### config.mk
export PLATFORM = ihp-sg13g2
export DESIGN_NAME = conv_event_mp_accum
export DESIGN_NICKNAME = d
export VERILOG_FILES = /design/src/rtl/conv_event_mp_accum.sv
export SDC_FILE = /design/constraint.sdc
export NUM_CORES = 1
export LEC_CHECK = 0
export BUFFER_PORTS_ARGS = -buffer_cell sg13g2_buf_2
export CORE_MARGIN = 20
export CORE_UTILIZATION = 61
export CTS_BUF_LIST = sg13g2_buf_16
export CTS_CLUSTER_SIZE = 7
export DETAILED_ROUTE_END_ITERATION = 10
export PLACE_DENSITY = 0.82
export SLEW_MARGIN = 30
export SYNTH_ARGS = -nofsm -noshare
export SYNTH_HDL_FRONTEND = slang
export SYNTH_SLANG_ARGS = --single-unit
### constraint.sdc
create_clock -name clk -period 5.77 [get_ports clk]
set_input_delay 1.154 -clock clk [delete_from_list [all_inputs] [get_ports clk]]
set_output_delay 1.154 -clock clk [all_outputs]
set_load 0.01 [all_outputs]
### src/rtl/conv_event_mp_accum.sv
// Event-driven conv-layer accumulator: pops spike events, fetches kernel weights and sums them
// into NPOS membrane potentials per output channel. Define MP_SAT_EN for saturating accumulation.
module conv_event_mp_accum #(
    parameter int unsigned K      = 3,
    parameter int unsigned NPOS   = 4,
    parameter int unsigned CH_I   = 256,
    parameter int unsigned CH_O   = 128,
    parameter int unsigned CI_W   = 8,
    parameter int unsigned CO_W   = 7,
    parameter int unsigned KPOS_W = 4,
    parameter int unsigned OPOS_W = 2,
    parameter int unsigned W_W    = 8,
    parameter int unsigned MP_W   = 16,
    parameter int unsigned ADDR_W = 19
) (
    input  logic                                       clk,
    input  logic                                       rstn,
    input  logic                                       empty,
    output logic                                       r_en,
    input  logic [CI_W+CO_W+KPOS_W+OPOS_W:0]           evt_data,
    output logic [ADDR_W-1:0]                          w_addr,
    input  logic [W_W-1:0]                             w_data,
    output logic [NPOS*MP_W-1:0]                       mp_data,
    output logic [CO_W-1:0]                            mp_co,
    output logic                                       mp_valid,
    input  logic                                       mp_ready,
    output logic                                       drop
);

    localparam int unsigned EvtW   = CI_W + CO_W + KPOS_W + OPOS_W + 1;
    localparam int unsigned KSq    = K * K;
    localparam int unsigned KposLo = OPOS_W;
    localparam int unsigned CoLo   = OPOS_W + KPOS_W;
    localparam int unsigned CiLo   = OPOS_W + KPOS_W + CO_W;

    if (CH_O > (1 << CO_W)) begin : g_bad_co_w
        $error("CO_W too narrow for CH_O");
    end
    if (MP_W < W_W) begin : g_bad_mp_w
        $error("MP_W must be at least W_W");
    end

    typedef enum logic [1:0] {StIdle, StFetch, StAcc, StFlush} state_e;

    state_e                  state_q, state_d;
    logic [EvtW-1:0]         ev_q, ev_d;
    logic [CO_W-1:0]         cur_co_q, cur_co_d;
    logic                    dirty_q, dirty_d;
    logic                    pending_q, pending_d;
    logic [ADDR_W-1:0]       w_addr_q, w_addr_d;
    logic [MP_W-1:0]         mp_q [NPOS];
    logic [MP_W-1:0]         mp_d [NPOS];

    logic [OPOS_W-1:0] in_opos, ev_opos;
    logic [KPOS_W-1:0] in_kpos, ev_kpos;
    logic [CO_W-1:0]   in_co, ev_co;
    logic [CI_W-1:0]   in_ci, ev_ci;
    logic              ev_last;

    assign in_opos = evt_data[OPOS_W-1:0];
    assign in_kpos = evt_data[KposLo +: KPOS_W];
    assign in_co   = evt_data[CoLo +: CO_W];
    assign in_ci   = evt_data[CiLo +: CI_W];
    assign ev_opos = ev_q[OPOS_W-1:0];
    assign ev_kpos = ev_q[KposLo +: KPOS_W];
    assign ev_co   = ev_q[CoLo +: CO_W];
    assign ev_ci   = ev_q[CiLo +: CI_W];
    assign ev_last = ev_q[EvtW-1];

    function automatic logic [ADDR_W-1:0] addr_of(input logic [CO_W-1:0]   co,
                                                   input logic [CI_W-1:0]   ci,
                                                   input logic [KPOS_W-1:0] kpos);
        return ADDR_W'((32'(co) * CH_I + 32'(ci)) * KSq + 32'(kpos));
    endfunction

    function automatic logic [MP_W-1:0] acc_add(input logic [MP_W-1:0] a,
                                                input logic [W_W-1:0]  w);
`ifdef MP_SAT_EN
        logic [MP_W:0] s;
        s = {a[MP_W-1], a} + (MP_W+1)'($signed(w));
        // Top two bits disagree only on overflow; the carry-out bit gives the direction
        if (s[MP_W] != s[MP_W-1]) begin
            return s[MP_W] ? {1'b1, {(MP_W-1){1'b0}}} : {1'b0, {(MP_W-1){1'b1}}};
        end
        return s[MP_W-1:0];
`else
        return a + MP_W'($signed(w));
`endif
    endfunction

    always_comb begin
        state_d   = state_q;
        ev_d      = ev_q;
        cur_co_d  = cur_co_q;
        dirty_d   = dirty_q;
        pending_d = pending_q;
        w_addr_d  = w_addr_q;
        mp_d      = mp_q;
        r_en      = 1'b0;
        drop      = 1'b0;
        unique case (state_q)
            StIdle: begin
                if (!empty) begin
                    r_en    = 1'b1;
                    state_d = StFetch;
                end
            end
            StFetch: begin
                ev_d = evt_data;
                if (32'(in_opos) >= NPOS || 32'(in_kpos) >= KSq) begin
                    drop    = 1'b1;
                    state_d = StIdle;
                end else if (dirty_q && in_co != cur_co_q) begin
                    pending_d = 1'b1;
                    state_d   = StFlush;
                end else begin
                    cur_co_d = in_co;
                    w_addr_d = addr_of(in_co, in_ci, in_kpos);
                    state_d  = StAcc;
                end
            end
            StAcc: begin
                mp_d[ev_opos] = acc_add(mp_q[ev_opos], w_data);
                dirty_d       = 1'b1;
                state_d       = ev_last ? StFlush : StIdle;
            end
            StFlush: begin
                if (mp_ready) begin
                    for (int p = 0; p < NPOS; p++) mp_d[p] = '0;
                    dirty_d = 1'b0;
                    // A channel change parked the event; resume it straight into ACC
                    if (pending_q) begin
                        pending_d = 1'b0;
                        cur_co_d  = ev_co;
                        w_addr_d  = addr_of(ev_co, ev_ci, ev_kpos);
                        state_d   = StAcc;
                    end else begin
                        state_d = StIdle;
                    end
                end
            end
            default: state_d = StIdle;
        endcase
    end

    always_ff @(posedge clk or negedge rstn) begin
        if (!rstn) begin
            state_q   <= StIdle;
            ev_q      <= '0;
            cur_co_q  <= '0;
            dirty_q   <= 1'b0;
            pending_q <= 1'b0;
            w_addr_q  <= '0;
            for (int p = 0; p < NPOS; p++) mp_q[p] <= '0;
        end else begin
            state_q   <= state_d;
            ev_q      <= ev_d;
            cur_co_q  <= cur_co_d;
            dirty_q   <= dirty_d;
            pending_q <= pending_d;
            w_addr_q  <= w_addr_d;
            mp_q      <= mp_d;
        end
    end

    always_comb begin
        mp_data = '0;
        for (int p = 0; p < NPOS; p++) mp_data[p*MP_W +: MP_W] = mp_q[p];
    end

    assign w_addr   = w_addr_d;
    assign mp_co    = cur_co_q;
    assign mp_valid = (state_q == StFlush);

endmodule

# --- Word-level counts from Yosys, hierarchy flattened ---
# Cells that the tools add are included.
totals:
  wordCells: 74
  input_bits: 34
  latch_bits: 0
  out_inout_bits: 93
  rom_bits: 0
  ramBits: 0
  mem_count: 0
  register_bits: 116
op_classes:
  n_bitwise: 1
  muxes: 34
  n_addsub: 5
  mul: 2
  div: 0
  reduce_logical: 9
  magnitude_cmp: 3
  eq_ne: 10
  shifts: 0
op_table:
  columns: ["op", "count"]
  rows:
  - ["$pmux 64 s2", 1]
  - ["$mux 19", 4]
  - ["$bwmux 64", 1]
  - ["$mux 64", 1]
  - ["$mux 16", 3]
  - ["$add 19x4->19", 2]
  - ["$mul 16x4->19 const B", 2]
  - ["$pmux 19 s2", 1]
  - ["$add 15x8->16", 2]
  - ["$bmux 16 s2", 1]
  - ["$demux 16 s2", 1]
  - ["$mux 7", 4]
  - ["$add 16x16->16", 1]
  - ["$pmux 7 s2", 1]
  - ["$mux 2", 5]
  - ["$mux 1", 8]
  - ["$ne 2x2->1 const B", 4]
  - ["$pmux 2 s4", 1]
  - ["$ne 7x7->1", 1]
  - ["$reduce_and 5->1", 1]
  - ["$eq 2x2->1 const B", 2]
  - ["$ge 4x4->1 const B", 1]
  - ["$ne 2x1->1 const B", 2]
  - ["$pmux 1 s2", 2]
  - ["other kinds (9)", 12]

# --- Depth between registers and ports, before layout ---
# Gate-level depths: netlist of run 1.
logic_depth:
  depth_word: 7
  ltp_mapped: 12

# --- Worst setup path after synthesis of run 1 ---
# Ideal clock, no wire load.
synth_path:
  path_type: "input-to-output"
  startpoint: "input evt_data[15]"
  endpoint: "output w_addr[15]"
  t_arrival_ns: 2.582
  required_time_ns: 4.616
  setup_slack_ns: 2.034
  path_stages: 10
  cell_sequence: "buf_4 -> xnor2_1 -> a21o_1 -> a221oi_1 -> a21o_1 -> and4_1 -> nor2_1 -> o21ai_1 -> mux2_1 -> nor4_1"
synth_between:
  elab_chain_cells: 6
synth_lines:
  columns: ["element", "line_no", "text"]
  rows:
  - ["start, declared", "20", "input logic [CI_W+CO_W+KPOS_W+OPOS_W:0] evt_data,"]
  - ["$add 15x8->16", "73", "return ADDR_W'((32'(co) * CH_I + 32'(ci)) * KSq + 32'(kpos));"]
  - ["$mul 16x4->19", "73", null]
  - ["$add 19x4->19", "73", null]
  - ["$mux 19", "113", "end else if (dirty_q && in_co != cur_co_q) begin"]
  - ["$mux 19", "110", "if (32'(in_opos) >= NPOS || 32'(in_kpos) >= KSq) begin"]
  - ["$pmux 19 s2", "101", "unique case (state_q)"]
  - ["end, declared", "21", "output logic [ADDR_W-1:0] w_addr,"]
# Every way passes these cells.

# --- Worst setup path in the final report of run 1 ---
layout_path:
  startpoint: "input evt_data[14]"
  endpoint: "output w_addr[17]"
# Same word-level chain as after synthesis.

==> results of run 1 <==
==> tightest hold or removal path, cell delays in order, from the launching register on <==
cell      delay (ps)
dfrbpq_1         170
nand2_1           30
nand2_1           50
==> layer usage <==
layer   up-vias  GRT usage  share of wire
Metal1     4306          -              -
Metal2     4231     0.3309           0.51
Metal3      423     0.1877           0.42
Metal4        6   0.004965          0.068
Metal5        -          0        0.00034
==> flip-flops by register name, summed over array words and instances (netlist names) <==
| name | cells |
|---|---|
| mp_data | 64 |
| mp_co | 7 |
| dirty_q | 1 |
| pending_q | 1 |
| w_addr_q | 19 |
| state_q | 2 |
| ev_q | 22 |
==> cells in the mapped netlist <==
cell | count | area (µm²)
nor4_1 | 8 | 87.09
mux4_1 | 16 | 609.6
nand2b_1 | 17 | 154.2
or2_2 | 2 | 21.77
nor3_2 | 1 | 16.33
buf_8 | 4 | 94.35
nand3b_1 | 8 | 101.6
xor2_1 | 40 | 580.6
a22oi_1 | 23 | 249.5
buf_2 | 24 | 217.7
nor2b_1 | 16 | 145.2
buf_16 | 2 | 90.72
nor3_1 | 22 | 199.6
inv_1 | 38 | 206.8
nand2_1 | 91 | 660.4
a21oi_1 | 78 | 707.6
a21o_2 | 1 | 14.52
a21o_1 | 15 | 190.5
a21oi_2 | 4 | 58.06
and3_1 | 7 | 88.91
nand4_1 | 10 | 108.9
nand3_1 | 95 | 861.8
or3_1 | 7 | 88.91
or4_1 | 1 | 14.52
mux2_1 | 32 | 580.6
buf_4 | 8 | 116.1
or2_1 | 16 | 145.2
o21ai_1 | 146 | 1325
dfrbpq_1 | 116 | 5683
and2_1 | 37 | 335.7
nor2_1 | 56 | 406.4
a221oi_1 | 11 | 159.7
buf_1 | 62 | 450.0
and4_1 | 6 | 87.09
xnor2_1 | 73 | 1060
==> layout make-up <==
cell class | instances | area [µm²] | share of cell area
inverter | 38 | 206.8 | 0.01079
sequential | 116 | 5683 | 0.2963
clock inverter | 12 | 65.32 | 0.003406
clock buffer | 49 | 2223 | 0.1159
multi-input combinational | 839 | 9059 | 0.4724
timing repair buffer | 236 | 1941 | 0.1012
==> worst min-delay path by stage <==
stage                        endpoint  slack, ps
after CTS                 w_addr_q[2]        300
after detailed placement  w_addr_q[2]        290
after global routing      w_addr_q[2]        310
after floorplan             pending_q        270
after global placement    w_addr_q[2]        280
final                     w_addr_q[1]        300
==> report_power, final <==
part | total, µW | internal, µW | switching, µW
combinational | 2230 | 922 | 1310
clock | 1650 | 1230 | 412
sequential | 1770 | 1560 | 207
==> cell families after synthesis <==
| kind of cell | count (synthesis) | synth area share |
|---|---|---|
| AOI/OAI and AO/OA | 278 | 0.1699 |
| muxes | 48 | 0.07478 |
| and+or+nand+nor | 400 | 0.2214 |
| DFF | 116 | 0.3570 |
| xor gates and xnor gates | 113 | 0.1030 |
| buffers and inverters | 138 | 0.07387 |
==> through the flow <==
stage	total power (µW)	setup WS (ps)	area, µm²	instances	hold WS (ps)
2_1_floorplan	3293	2034	15920	1093	272.0
4_1_cts	5618	1494	19180	1290	302.4
3_5_place_dp	3900	1546	16890	1229	288.1
6_report	5648	1466	19180	1290	298.0
3_3_place_gp	3843	1639	16890	1229	277.4
5_1_grt	5911	1281	19180	1290	311.4
==> impl_metrics.yaml, run 1 <==
run_status:
  status: "finished, violations left"
  violations: "fanout limit"
global_route:
  overflow: 0
  antenna_found_initial: 0
  grt_max_degree: 17
  grt.total_usage: 0.1268
  grt_pass1_vias: 8499
  grt_first_pass_wirelength_um: 59420
worst_setup_path:
  r2r_start: "ev_q[1]"
  regToRegEndpoint: "mp_data[24]"
  worstRegToRegCells: 11
  crit_family: "simple AND/OR/NAND/NOR gates"
  critical_path_required_ps: 4620
  worst_path_max_delay_cell: "nand4_1"
  path_buf_inv: 3
  r2r_slack_ps: 3220
  endpoint: "w_addr[17]"
  crit_chain: "buf_2, buf_1, xor2_1, nand2b_1, a221oi_1, a21o_1, nand4_1, nand3_1, nand3_1, mux2_1, nand4_1, buf_2"
  worstSetupStartpointType: "primary input"
  critical_path_class: "primary input to output pin"
  critical_path_arrival_ps: 3150
  crit_path_end_kind: "output pin"
  path_depth: 12
  crit_fanout: 8
  slowest_delay_ps: 290
  crit_path_start: "evt_data[14]"
routing:
  drt-vias-per-instance: 6.950
  routed_wl_um: 38710
  dr_wl_metal4_um: 2634
  drtIter0Drc: 758
  drc: 0
  avgRoutedWirePerCell_um: 30.01
  wl_metal3_um: 16300
  antenna_left: 0
  wl_metal2_um: 19760
  vias: 8966
  firstDrtPassIters: 4
timing:
  slew_headroom: 0.8353
  rsz0062_at_grt: "no"
  tightest_slew_ps: 413.1
  hold_viol: 0
  tns_ps: 0
  finalMaxSlewViolations: 0
  setup_viol: 0
  fin_crit_ps: 4304
  fin_crit_sh: 0.7460
  fmax_mhz: 232.3
  skew_ps: 19.63
  drv_fanout: 1
floorplan:
  io-pin-count: 127
  coreArea_um2: 25600
  nWellTaps: 0
  fp.dieW_um: 201.5
  die_y_um: 201.5
  initial_core_util: 0.6217
  die-area_um2: 40620
  rows: 42
final_layout:
  fillers: 1054
  drive_gt1_frac: 0.1419
  post-route-util: 0.7490
  diodes: 0
  final_cell_mix: "o21ai_1, buf_2, dfrbpq_1"
  area_delta_synth_final_pct: 20.48
  fin_nets: 1314
  mostFrequentLayoutCell: "o21ai_1"
yosys:
  synth_seq_area_share: 0.3570
  syn_nets: 1127
  avgSynthCellArea_um2: 14.56
  ys_seq_elements: 116
  syn_area_um2: 15920
  synth_warnings: 1
  syn_inst: 1093
  ys_types: 35
placement:
  portBuffers: 126
  place_hpwl_um: 27560
  gp_congestion: 0.5377
cts:
  clock_latency_ps: 290
  cts_max_level: 5
  ctsHoldBuffers: 0
  cts_setup_buffers: 0
  clkTransAtPathRegs_ps: 20
  cts_resized: 0
  cts_tree: "built"
  clockRootBuffer: "buf_16"
  cts.sinks: 116
  cts_buffer_depth: 3
  cts_made_buffers: 49
power_and_ir_drop:
  p_leak_uw: 0.5705
  ir_worst_vdd_uv: 8326
  p_per_area_nw_per_um2: 294.5
min_path:
  hold_start: "w_addr_q[1]"
  hold_path_depth: 2
  hold_class: "flop to flop"
job:
  maxCapViolCount: 0
Power figures use the tool's default switching activity.
==> run 2, diff against run 1 <==
- ABC_AREA: default -> 1
- CORE_UTILIZATION: 61 -> 59
- PLACE_DENSITY: 0.82 -> 0.81
- clock period: 5.77 -> 4.14 ns (I/O delays scaled with it)
==> run 2 against run 1 <==
  * The flow still finishes with violations (fanout limit)
  * Cell count decreased by 2.9%
  * Sequential cell count did not move
  * Sequential share of layout area is 2.8 points higher
  * Register-to-register slack worse by 1600 ps
  * Hold slack gained 4.0 ps
  * Setup slack worse by 1100 ps
  * Utilization down 0.14 points
==> impl_metrics.yaml, run 2 <==
run_status:
  status: "finished, violations left"
  violations: "fanout limit"
final_layout:
  final_area_um2: 17530
  fillers: 1049
  ff_latch_area_um2: 5683
  largest_register_ffs: 64
  mostFrequentLayoutCell: "nand2_1"
  diodes: 0
  fin_nets: 1277
  instances_no_fill: 1253
  area_delta_synth_final_pct: 23.00
  final_cell_mix: "nand2_1, inv_1, o21ai_1"
  drive_gt1_frac: 0.1836
  multiInputGateArea_um2: 7299
floorplan:
  fp.dieW_um: 195.4
  die_y_um: 195.4
  io-pin-count: 127
  die-area_um2: 38180
  coreArea_um2: 23440
  initial_core_util: 0.6078
  rows: 40
  nWellTaps: 0
timing:
  slew_headroom: 0.8385
  finalMaxSlewViolations: 0
  hold_viol: 0
  skew_ps: 9.278
  fmax_mhz: 264.7
  fin_crit_ps: 3778
  rsz0062_at_grt: "no"
  fin_crit_sh: 0.9126
  drv_fanout: 1
  hold_slack_ps: 302.0
  tns_ps: 0
  setup_viol: 0
  tightest_slew_ps: 405.0
yosys:
  syn_inst: 1067
  syn_area_um2: 14250
  yosysTopAreaCellShare: 0.3989
  yosys-top-cells-area: "dfrbpq_1, nand2_1, o21ai_1, xnor2_1, inv_1"
  ys_top_cells_by_count: "nand2_1, o21ai_1, inv_1, dfrbpq_1, nor2_1"
  syn_nets: 1101
  synth_seq_area_share: 0.3989
  avgSynthCellArea_um2: 13.35
  netlist.top_cell.by_area: "dfrbpq_1"
  ys_types: 33
  ys_seq_elements: 116
  synth_warnings: 1
  synth.most_common_cell: "nand2_1"
  synthFlopType: "dfrbpq_1"
global_route:
  grt_pass1_vias: 7570
  antenna_found_initial: 0
  grt_first_pass_wirelength_um: 50700
  overflow: 0
  grt_max_degree: 17
  grt.total_usage: 0.1133
routing:
  vias: 7661
  drtIter0Drc: 479
  avgRoutedWirePerCell_um: 26.02
  firstDrtPassIters: 5
  antenna_left: 0
  drc: 0
  routed_wl_um: 32610
  drt-vias-per-instance: 6.114
min_path:
  hold_path_depth: 2
  hold_start: "mp_data[29]"
  holdPathEnd: "mp_data[29]"
  hold_class: "flop to flop"
power_and_ir_drop:
  total_power_uw: 7361
  p_leak_uw: 0.5145
  ir_worst_vdd_uv: 5853
  p_per_area_nw_per_um2: 420.0
cts:
  cts_buffer_depth: 3
  clock_latency_ps: 290
  cts.sinks: 116
  cts_max_level: 5
  cts_setup_buffers: 0
  cts_tree: "built"
  clockRootBuffer: "buf_16"
  cts_resized: 0
  clkTransAtPathRegs_ps: 20
  ctsHoldBuffers: 0
  cts_made_buffers: 49
worst_setup_path:
  critical_path_class: "primary input to output pin"
  r2r_start: "ev_q[1]"
  worstRegToRegCells: 21
  critical_path_required_ps: 3310
  crit_path_end_kind: "output pin"
  worstSetupStartpointType: "primary input"
  regToRegEndpoint: "mp_data[30]"
  r2r_slack_ps: 1640
  critical_path_arrival_ps: 2950
  crit_fanout: 5
placement:
  place_area_um2: 15230
  gp_congestion: 0.5559
  dp.cells: 1192
  place_hpwl_um: 24540
  portBuffers: 126
job:
  maxCapViolCount: 0
-- run 2: cell count changes after synthesis, moves of 23 or more --
cell / delta
nand2_1: +108
inv_1: +87
nand2_2: +40
nand3_1: -39
mux2_1: -24
and2_1: -23
buf_1: -23
xnor2_1: -23
-- run 2: cells by family after synthesis --
logic type / Yosys count / share of synthesized area
buffers and inverters: 184 / 0.08914
AND/OR/NAND/NOR: 438 / 0.2548
multiplexers: 8 / 0.01019
flip-flops: 116 / 0.3989
AO/OA/AOI/OAI: 228 / 0.1522
XOR/XNOR: 93 / 0.09475
-- run 2: stage by stage --
| stage | setup slack (ps) | utilization |
|---|---|---|
| CTS | 307.1 | 0.7474 |
| detailed placement | 377.6 | 0.6498 |
| finish | 361.6 | 0.7476 |
| floorplan | 832.0 | - |
| global placement | 500.3 | 0.6498 |
| global route | 35.51 | 0.7476 |
-- run 2: final cells by class --
type	instances	share of cell area
Clock buffer	49	0.1268
Clock inverter	12	0.003727
Sequential cell	116	0.3243
Inverter	129	0.04110
Timing Repair Buffer	180	0.08759
Multi-Input combinational cell	767	0.4165
-- run 2: worst max-delay path by stage --
stage | startpoint | endpoint | slack [ps] | depth (start not counted)
final | evt_data[16] | w_addr[15] | 360 | 27
after global routing | evt_data[16] | w_addr[15] | 40 | 27
after CTS | evt_data[14] | w_addr[15] | 310 | 27
after detailed placement | evt_data[14] | w_addr[15] | 380 | 27
after global placement | evt_data[14] | w_addr[17] | 500 | 29
after floorplan | evt_data[15] | w_addr[17] | 830 | 26
-- run 2: per-layer routing --
layer / GRT usage / wire [µm] / share of wire / up-vias
Metal5: 0 / 32 / 0.00098 / -
Metal4: 0.001971 / 1676 / 0.051 / 9
Metal3: 0.1824 / 14580 / 0.45 / 265
Metal2: 0.2799 / 16320 / 0.50 / 3499
Metal1: - / - / - / 3888
-- run 2: critical path, cell delays in order --
cell and delay (ps):
buf_2 80, nand2_1 120, nand3_1 110, inv_1 40
nor2_1 90, nor2_1 60, o21ai_1 130, nand2_1 90
nand2_2 50, nand2_1 70, nand2_2 50, nand2_1 60
nand2_2 50, nand2_1 60, nand2_2 40, nand2_1 50
nand2_1 60, nand2_1 60, nand2_2 60, nand4_1 130
nand2_2 70, nand2_1 90, nand3_1 60, nand2_1 60
o21ai_1 100, nand3_1 150, buf_2 120
-- run 2: where the power goes --
part | total, µW | switching [µW] | internal (µW)
clock network | 2280 | 559 | 1720
registers | 2480 | 288 | 2190
logic | 2610 | 1600 | 1010
total | 7360 | 2450 | 4910
==> run 3, diff against run 2 <==
- MAX_ROUTING_LAYER: default -> Metal4
- clock period: 4.14 -> 3.76 ns (I/O delays scaled with it)
==> run 3 against run 2 <==
  * The run still ends with fanout limit unresolved
  * Global-route usage grew 4.4 points
  * Design area grew 1.0%
  * Register-to-register slack lost 380 ps
  * Sequential share of layout area shrank 0.33 points
  * Hold slack gained 5.0 ps
  * Via count grew 0.18%
  * Critical path type unchanged
  * Largest power group unchanged
  * Highest routed layer is now Metal4
==> impl_metrics.yaml, run 3 (same netlist as run 2, synthesis figures left out) <==
routing:
  vias: 7675
  firstDrtPassIters: 5
  routed_wl_um: 33030
  dr_wl_metal4_um: 1470
  drc: 0
  drt-vias-per-instance: 6.020
  drtIter0Drc: 452
  antenna_left: 0
  wl_metal2_um: 16830
  avgRoutedWirePerCell_um: 25.90
  wl_metal3_um: 14720
cts:
  clockRootBuffer: "buf_16"
  cts_tree: "built"
  cts.sinks: 116
  cts_buffer_depth: 3
  clkTransAtPathRegs_ps: 20
  cts_max_level: 5
  clock_latency_ps: 290
  cts_made_buffers: 49
  ctsHoldBuffers: 0
power_and_ir_drop:
  seq_power_share: 0.335
  combinationalPowerShare: 0.358
  total_power_uw: 8134
  p_int_uw: 5418
  pwr-share-clk: 0.307
  power.switching_uw: 2715
  p_leak_uw: 0.4974
  p_sw_frac: 0.3338
  ir_worst_vdd_uv: 13200
  p_per_area_nw_per_um2: 459.4
job:
  maxCapViolCount: 0
timing:
  finalMaxSlewViolations: 0
  fin_crit_sh: 0.9889
  slew_headroom: 0.8375
  drv_fanout: 1
  setup_viol: 0
  fin_crit_ps: 3718
  hold_slack_ps: 307.0
  tightest_slew_ps: 407.4
  hold_viol: 0
  fmax_mhz: 269.0
  skew_ps: 9.117
  fin_ws_ps: 41.92
floorplan:
  fp.dieW_um: 195.4
  rows: 40
  die-area_um2: 38180
  io-pin-count: 127
  initial_core_util: 0.6078
  die_y_um: 195.4
  coreArea_um2: 23440
  nWellTaps: 0
final_layout:
  multiInputGateArea_um2: 7317
  largest_register_ffs: 64
  instances_no_fill: 1275
  fin_nets: 1299
  fillers: 1058
  mostFrequentLayoutCell: "nand2_1"
  area_delta_synth_final_pct: 24.27
  diodes: 0
  final_cell_mix: "nand2_1, inv_1, o21ai_1"
  ff_latch_area_um2: 5683
  drive_gt1_frac: 0.1859
min_path:
  hold_class: "flop to flop"
global_route:
  grt_pass1_vias: 7584
  overflow: 0
  grt_max_degree: 17
  grt_first_pass_wirelength_um: 50750
  grt.total_usage: 0.1572
  antenna_found_initial: 0
worst_setup_path:
  worstSetupStartpointType: "primary input"
  crit_fanout: 5
  crit_path_end_kind: "output pin"
  slowest_delay_ps: 150
  crit_family: "buffers and inverters"
  path_buf_inv: 19
  worst_path_max_delay_cell: "o21ai_1"
  critical_path_arrival_ps: 2970
  critical_path_class: "primary input to output pin"
  critical_path_required_ps: 3010
  crit_top_cell: "buf_1"
placement:
  portBuffers: 126
  gp_congestion: 0.6806
  dp.cells: 1194
  place_hpwl_um: 24550
  pre_cts_ws_ps: 187.3
run_status:
  violations: "fanout limit"
  status: "finished, violations left"
## run 3: cell count changes in the layout (fill, tap and decap cells not counted), sizes merged
cell	previous run	this run
buf	229	251
## run 3: routing by layer
layer | global-route usage | part of all wire | vias to the layer above
Metal1 | - | - | 3925
Metal2 | 0.2801 | 0.51 | 3478
Metal3 | 0.1831 | 0.45 | 272
Metal4 | 0.0005798 | 0.045 | 0
Metal5 | - | 0 | -
## run 3: repair_timing
action / CTS / global route
gates resized for setup: 0 / 8
setup buffers: 0 / 20
endpoints found under the setup margin: 0 / 6
## run 3: final cells by class
cell class,instances,share of cell area
multi-input combinational,767,0.4133
sequential,116,0.3209
timing repair buffer,202,0.09571
clock buffer,49,0.1255
clock inverter,12,0.003689
inverter,129,0.04089
## run 3: path summary, 6_finish.rpt
path / start / to / slack (ps) / cells past startpoint
setup reg to reg: ev_q[1] / mp_data[15] / 1260 / 25
hold / removal: mp_data[29] / mp_data[29] / 310 / 2
hold reg to reg: mp_data[29] / mp_data[29] / 310 / 2
setup / recovery: evt_data[14] / w_addr[4] / 40 / 27
max in group asynchronous: rstn / w_addr_q[10] / 2250 / 4
min in group asynchronous: rstn / mp_data[51] / 720 / 1
## run 3: through the flow
step           setup TNS (ps)  cell area, µm²  utilization
6_report                    0           17710       0.7553
2_1_floorplan               0           14250            -
3_3_place_gp                0           15250       0.6505
5_1_grt                -121.0           17710       0.7553
3_5_place_dp                0           15250       0.6505
4_1_cts                     0           17540       0.7481
## run 3: power by group through the flow
stage | logic [µW] | clock network, µW | registers [µW]
CTS | 2880 | 2500 | 2720
detailed placement | 2840 | 0 | 2720
global placement | 2770 | 0 | 2720
finish | 2910 | 2500 | 2730
floorplan | 2070 | 0 | 2630
global route | 3210 | 2580 | 2770
## run 3: worst register-to-register path, delay by kind of cell, from the launching register on
kind               cells  stage delay (ps)
DFF                    1              290
and+or+nand+nor       24             1930
AOI/OAI and AO/OA      1              150
